[src/rtl/safety_island_boot_ctrl.sv]
// Boot sequencer for the safety island core: holds the core in reset, picks the boot
// source, validates the entry point and releases fetch, with timeout and restart paths.
module safety_island_boot_ctrl #(
    parameter logic [31:0] BaseAddr      = 32'h6000_0000,
    parameter logic [31:0] BootROMOffset = 32'h0000_1000,
    parameter logic [31:0] MemOffset     = 32'h0020_0000,
    parameter logic [31:0] MemBytes      = 32'h0001_0000,
    parameter int unsigned ResetCycles   = 4,
    parameter logic [31:0] TimeoutCycles = 32'd1_000_000
) (
    input  logic        clk_i,
    input  logic        rst_ni,
    input  logic [1:0]  bootmode_i,
    input  logic        fetch_en_req_i,
    input  logic        entry_valid_i,
    input  logic [31:0] entry_addr_i,
    input  logic        restart_req_i,
    output logic        core_rst_no,
    output logic        core_fetch_en_o,
    output logic [31:0] core_boot_addr_o,
    output logic        boot_done_o,
    output logic [1:0]  boot_err_o
);

    localparam logic [31:0] JtagAddr = BaseAddr + BootROMOffset;
    localparam logic [32:0] MemLo    = {1'b0, BaseAddr} + {1'b0, MemOffset};
    localparam logic [32:0] MemHi    = MemLo + {1'b0, MemBytes};

    localparam int RW = (ResetCycles > 1) ? $clog2(ResetCycles) : 1;
    localparam int TW = (TimeoutCycles == 32'd0) ? 1 : $clog2({1'b0, TimeoutCycles} + 33'd1);

    localparam logic [RW-1:0] RstLast  = RW'(ResetCycles - 1);
    localparam logic [TW-1:0] TmoLimit = TW'(TimeoutCycles);

    localparam logic [1:0] ErrNone    = 2'b00;
    localparam logic [1:0] ErrTimeout = 2'b01;
    localparam logic [1:0] ErrEntry   = 2'b10;
    localparam logic [1:0] ErrMode    = 2'b11;

    typedef enum logic [2:0] {
        StReset,
        StSample,
        StWaitJtag,
        StWaitPreload,
        StLaunch,
        StRun,
        StError
    } state_e;

    state_e          state_q;
    logic [RW-1:0]   rstCnt_q;
    logic [TW-1:0]   tmoCnt_q;
    logic [TW-1:0]   tmoCnt_d;
    logic            tmoHit;
    logic            entryOk;
    logic [32:0]     entryExt;

    logic            coreRst_q;
    logic            fetchEn_q;
    logic [31:0]     bootAddr_q;
    logic            done_q;
    logic [1:0]      err_q;

    // Bounds are compared one bit wider so a window near the top of memory cannot wrap.
    assign entryExt = {1'b0, entry_addr_i};
    assign entryOk  = (entry_addr_i[1:0] == 2'b00) && (entryExt >= MemLo) && (entryExt < MemHi);

    assign tmoCnt_d = (tmoCnt_q == TmoLimit) ? tmoCnt_q : tmoCnt_q + TW'(1);
    assign tmoHit   = (TimeoutCycles != 32'd0) && (tmoCnt_d == TmoLimit);

    always_ff @(posedge clk_i or negedge rst_ni) begin
        if (!rst_ni) begin
            state_q    <= StReset;
            rstCnt_q   <= '0;
            tmoCnt_q   <= '0;
            coreRst_q  <= 1'b0;
            fetchEn_q  <= 1'b0;
            bootAddr_q <= JtagAddr;
            done_q     <= 1'b0;
            err_q      <= ErrNone;
        end else if (restart_req_i) begin
            // The boot address is deliberately kept across a restart.
            state_q   <= StReset;
            rstCnt_q  <= '0;
            tmoCnt_q  <= '0;
            coreRst_q <= 1'b0;
            fetchEn_q <= 1'b0;
            done_q    <= 1'b0;
            err_q     <= ErrNone;
        end else begin
            case (state_q)
                StReset: begin
                    if (rstCnt_q == RstLast) begin
                        rstCnt_q  <= '0;
                        coreRst_q <= 1'b1;
                        state_q   <= StSample;
                    end else begin
                        rstCnt_q <= rstCnt_q + RW'(1);
                    end
                end
                StSample: begin
                    tmoCnt_q <= '0;
                    case (bootmode_i)
                        2'b00:   state_q <= StWaitJtag;
                        2'b01:   state_q <= StWaitPreload;
                        default: begin
                            coreRst_q <= 1'b0;
                            err_q     <= ErrMode;
                            state_q   <= StError;
                        end
                    endcase
                end
                StWaitJtag: begin
                    tmoCnt_q <= tmoCnt_d;
                    if (fetch_en_req_i) begin
                        bootAddr_q <= JtagAddr;
                        state_q    <= StLaunch;
                    end else if (tmoHit) begin
                        coreRst_q <= 1'b0;
                        err_q     <= ErrTimeout;
                        state_q   <= StError;
                    end
                end
                StWaitPreload: begin
                    tmoCnt_q <= tmoCnt_d;
                    if (entry_valid_i) begin
                        if (entryOk) begin
                            bootAddr_q <= entry_addr_i;
                            state_q    <= StLaunch;
                        end else begin
                            coreRst_q <= 1'b0;
                            err_q     <= ErrEntry;
                            state_q   <= StError;
                        end
                    end else if (tmoHit) begin
                        coreRst_q <= 1'b0;
                        err_q     <= ErrTimeout;
                        state_q   <= StError;
                    end
                end
                StLaunch: begin
                    fetchEn_q <= 1'b1;
                    done_q    <= 1'b1;
                    state_q   <= StRun;
                end
                StRun: begin
                    state_q <= StRun;
                end
                StError: begin
                    state_q <= StError;
                end
                default: begin
                    coreRst_q <= 1'b0;
                    fetchEn_q <= 1'b0;
                    done_q    <= 1'b0;
                    state_q   <= StReset;
                end
            endcase
        end
    end

    assign core_rst_no      = coreRst_q;
    assign core_fetch_en_o  = fetchEn_q;
    assign core_boot_addr_o = bootAddr_q;
    assign boot_done_o      = done_q;
    assign boot_err_o       = err_q;

endmodule
[config.mk]
export PLATFORM = asap7
export DESIGN_NAME = safety_island_boot_ctrl
export DESIGN_NICKNAME = d
export VERILOG_FILES = /design/src/rtl/safety_island_boot_ctrl.sv
export SDC_FILE = /design/constraint.sdc
export NUM_CORES = 1
export LEC_CHECK = 0
export BUFFER_PORTS_ARGS = -buffer_cell BUFx2_ASAP7_75t_R
export CORE_MARGIN = 2
export CORE_UTILIZATION = 30
export CORNER = BC
export CTS_CLUSTER_SIZE = 10
export DETAILED_ROUTE_END_ITERATION = 16
export GPL_TIMING_DRIVEN = 0
export HOLD_SLACK_MARGIN = 8.0
export SETUP_SLACK_MARGIN = 2.0
export SYNTH_ARGS = -nofsm -noshare
export SYNTH_HDL_FRONTEND = slang
export SYNTH_SLANG_ARGS = --single-unit
export TNS_END_PERCENT = 1
[constraint.sdc]
# times in ps, capacitances in fF
create_clock -name clk_i -period 350 [get_ports clk_i]
set_clock_uncertainty 15 [all_clocks]
set_input_delay 35 -clock clk_i [delete_from_list [all_inputs] [get_ports clk_i]]
set_output_delay 35 -clock clk_i [all_outputs]
set_load 2 [all_outputs]
==> flow_summary.ini <==
[outcome]
status = completed

[synthesis]
ys_async_sr_fraction_pct = 100
synth_area_leader_cell = DFFASRHQNx1
ys_top_cells_by_area = DFFASRHQNx1, AO21x1, INVx1
dominantRegCellSynth = DFFASRHQNx1
synth_top_area_share_pct = 49.3
yosys_warnings = 1
yosys_register_bits = 61
syn-cell-area_um2 = 46.9
synth_cell_types = 29
synthCells = 331
syn_area_per_cell_um2 = 0.142
yosysSeqAreaShare_pct = 49.3

[detailed_routing]
drt_pre_antenna_iters = 4
antenna_left = 0
drt-total-wl_um = 1100
drc_errors = 0
via_per_inst = 6.17
wl_per_cell_um = 1.82
vias = 3734
drt_iter0_drc = 121

[critical_path]
path_cells = OR4x1, BUFx6f, OR3x2, OR5x1, XNOR2x1, OR5x1, AO32x1, AND2x2
critPathMaxFanout = 10
crit_path_max_incr_delay_ps = 56
endpoint_kind = register
worstSetupPathType = register to register
crit_top_cell = OR5x1
startpoint_type = register
r2r_cells = 8
worstReg2RegStart = tmoCnt_q[3]
r2r_slack_ps = 38
slowest_stage = DFFASRHQNx1
worstSetupEndpoint = state_q[0]
startpoint = tmoCnt_q[3]
r2r-end = state_q[0]
crit_required_ps = 377
worstPathArrival_ps = 339

[global_route]
grt_pass1_wl_um = 1730
overflow = 0
grt_pass1_vias = 3543
grt_use_total_pct = 4.98
grt_max_degree = 62

[clocking]
root_buffer = BUFx4
post_cts_resized = 0
h-tree-depth = 3
cts.sinks = 61
post-cts-setup-buffer-count = 0
clock_path_buffers = 2
cts.clk_slew.worst_paths_ps = 16
ctsHoldBuffers = 33
cts_made_buffers = 9
cts_tree = done
insertion_delay_ps = 46

[timing]
slew_violations = 0
final-setup-viol-count = 0
rsz0062_at_grt = no
worst_pin_slew_ps = 236
setup_tns_ps = 0
fin_crit_sh_pct = 89.0
max_freq_mhz = 3210
max-slew-margin-rel_pct = 26.3
hold_ws_ps = 5.03
finalHoldViolCount = 0
fin_crit_ps = 312

[power]
combinationalPowerShare_pct = 21.6
ir_drop_mv = 2.75
p_seq_share_pct = 36.8
power.share.clock_pct = 41.6
internal_power_mw = 0.308
p_leak_nw = 31.0
powerDensity_nw_per_um2 = 7640
p_sw_mw = 0.164
swShare_pct = 34.7

[job]
maxCapViolations = 0

[placement]
gp_congestion = 0.553
io_buffers = 74
hpwlAfterDp_um = 836

[min_path]
hp-class = input port to async pin

[floorplanning]
io_pins = 76
die_area_um2 = 272
core_um2 = 151
dieHeight_um = 16.5
start_util_pct = 31.1
num_rows = 45
die_x_um = 16.5

[cells_and_area]
drive_above_1_share_pct = 38.1
fin_util_pct = 40.9
num-nets-final = 549
diodes = 0
syn_to_final_growth_pct = 31.4
-- power groups by stage --
stage	logic [mW]	registers, mW	clock network, mW
global placement	0.0932	0.178	0
CTS	0.102	0.173	0.200
floorplan	0.0659	0.177	0
detailed placement	0.0938	0.178	0
global route	0.107	0.174	0.210
finish	0.102	0.174	0.196
-- registers in the layout (all words and copies together), names as in the netlist --
| register | cells |
|---|---|
| state_q | 3 |
| tmoCnt_q | 20 |
| core_rst_no | 1 |
| core_boot_addr_o | 32 |
| boot_done_o | 1 |
| rstCnt_q | 2 |
| boot_err_o | 2 |
-- cells in the mapped netlist, types with 2 or more instances --
| library cell | n |
|---|---|
| OR3x4 | 3 |
| AOI22x1 | 2 |
| DFFASRHQNx1 | 61 |
| AND3x1 | 20 |
| AO21x1 | 34 |
| BUFx2 | 17 |
| NOR2x1 | 4 |
| XNOR2x1 | 2 |
| NAND2x1 | 11 |
| AOI21x1 | 3 |
| AO32x1 | 9 |
| AND2x2 | 21 |
| XNOR2x2 | 5 |
| OR4x1 | 12 |
| OA211x2 | 3 |
| BUFx6f | 3 |
| OAI21x1 | 13 |
| NAND3x1 | 2 |
| OA21x2 | 11 |
| OAI22x1 | 5 |
| OR5x1 | 9 |
| OR2x2 | 5 |
| INVx1 | 59 |
| OR3x1 | 12 |
-- critical path, delay by kind of cell, from the launching register on --
kind	cells	cell delay (ps)
DFF	1	56
AOI/OAI and AO/OA	1	28
and+or+nand+nor	5	166
buffers and inverters	1	17
xor gates and xnor gates	1	22
-- layer usage --
metal / global-route usage (%) / routed length (um) / share of wire [%]
M2: 10.1 / 389 / 35
M3: 10.0 / 522 / 47
M4: 1.46 / 88 / 8.0
M5: 2.73 / 104 / 9.4
M6: 0 / 0 / 0
M7: 0 / 0 / 0
-- per-stage QoR --
step                      instance area, um^2  power (mW)  std cells  setup WS [ps]
after detailed placement                 57.6       0.272        555           42.9
after floorplan                          49.5       0.243        391           59.3
after global placement                   57.6       0.271        555           42.5
after CTS                                61.6       0.476        604           37.8
final                                    61.7       0.471        605           38.4
after global routing                     61.7       0.491        605           29.4
-- logic make-up (layout without fill, tap and decap cells) --
| logic type | count (synthesis) | count (layout) | synth area share [%] |
|---|---|---|---|
| AO/OA/AOI/OAI | 82 | 82 | 18.6 |
| XOR/XNOR | 7 | 7 | 2.45 |
| buffers and inverters | 79 | 203 | 9.07 |
| flip-flops | 61 | 61 | 49.3 |
| AND/OR/NAND/NOR | 101 | 101 | 20.4 |
| other | 1 | 61 | 0.0932 |
-- final cells by class --
cell class	instances	area, um^2
plain buffers	20	1.68
inverters	59	2.58
well taps	90	2.62
multi-input cells	190	19.5
clock buffers	11	1.22
flip-flops and latches	61	23.1
clock inverters	5	0.408
tie cells	61	2.67
fillers	770	89.2
repair buffers	108	7.87
-- how the worst min path moves through the flow --
| stage | slack [ps] | end | cells after the start | startpoint |
|---|---|---|---|---|
| detailed placement | 23 | core_boot_addr_o[29] | 1 | core_boot_addr_o[29] |
| CTS | 8 | boot_err_o[0] | 4 | entry_valid_i |
| floorplan | -6 | core_boot_addr_o[12] | 0 | rst_ni |
| global placement | 23 | core_boot_addr_o[29] | 1 | core_boot_addr_o[29] |
| finish | 5 | tmoCnt_q[12] | 1 | rst_ni |
| global route | 9 | tmoCnt_q[12] | 1 | rst_ni |
-- cells in the final DEF (no fill, tap or decap), types with 2 or more instances in the layout --
cell type      n
AND2x2        21
AND3x1        20
AO21x1        34
AO32x1         9
AOI21x1        3
AOI22x1        2
BUFx2        126
BUFx4          9
BUFx6f         3
DFFASRHQNx1   61
INVx1         59
INVx3          3
NAND2x1       11
NAND3x1        2
NOR2x1         4
OA211x2        3
OA21x2        11
OAI21x1       13
OAI22x1        5
OR2x2          5
OR3x1         12
OR3x4          3
OR4x1         12
OR5x1          9
TIEHIx1       61
XNOR2x1        2
XNOR2x2        5
Note: power is estimated with default switching activity, not from simulation.
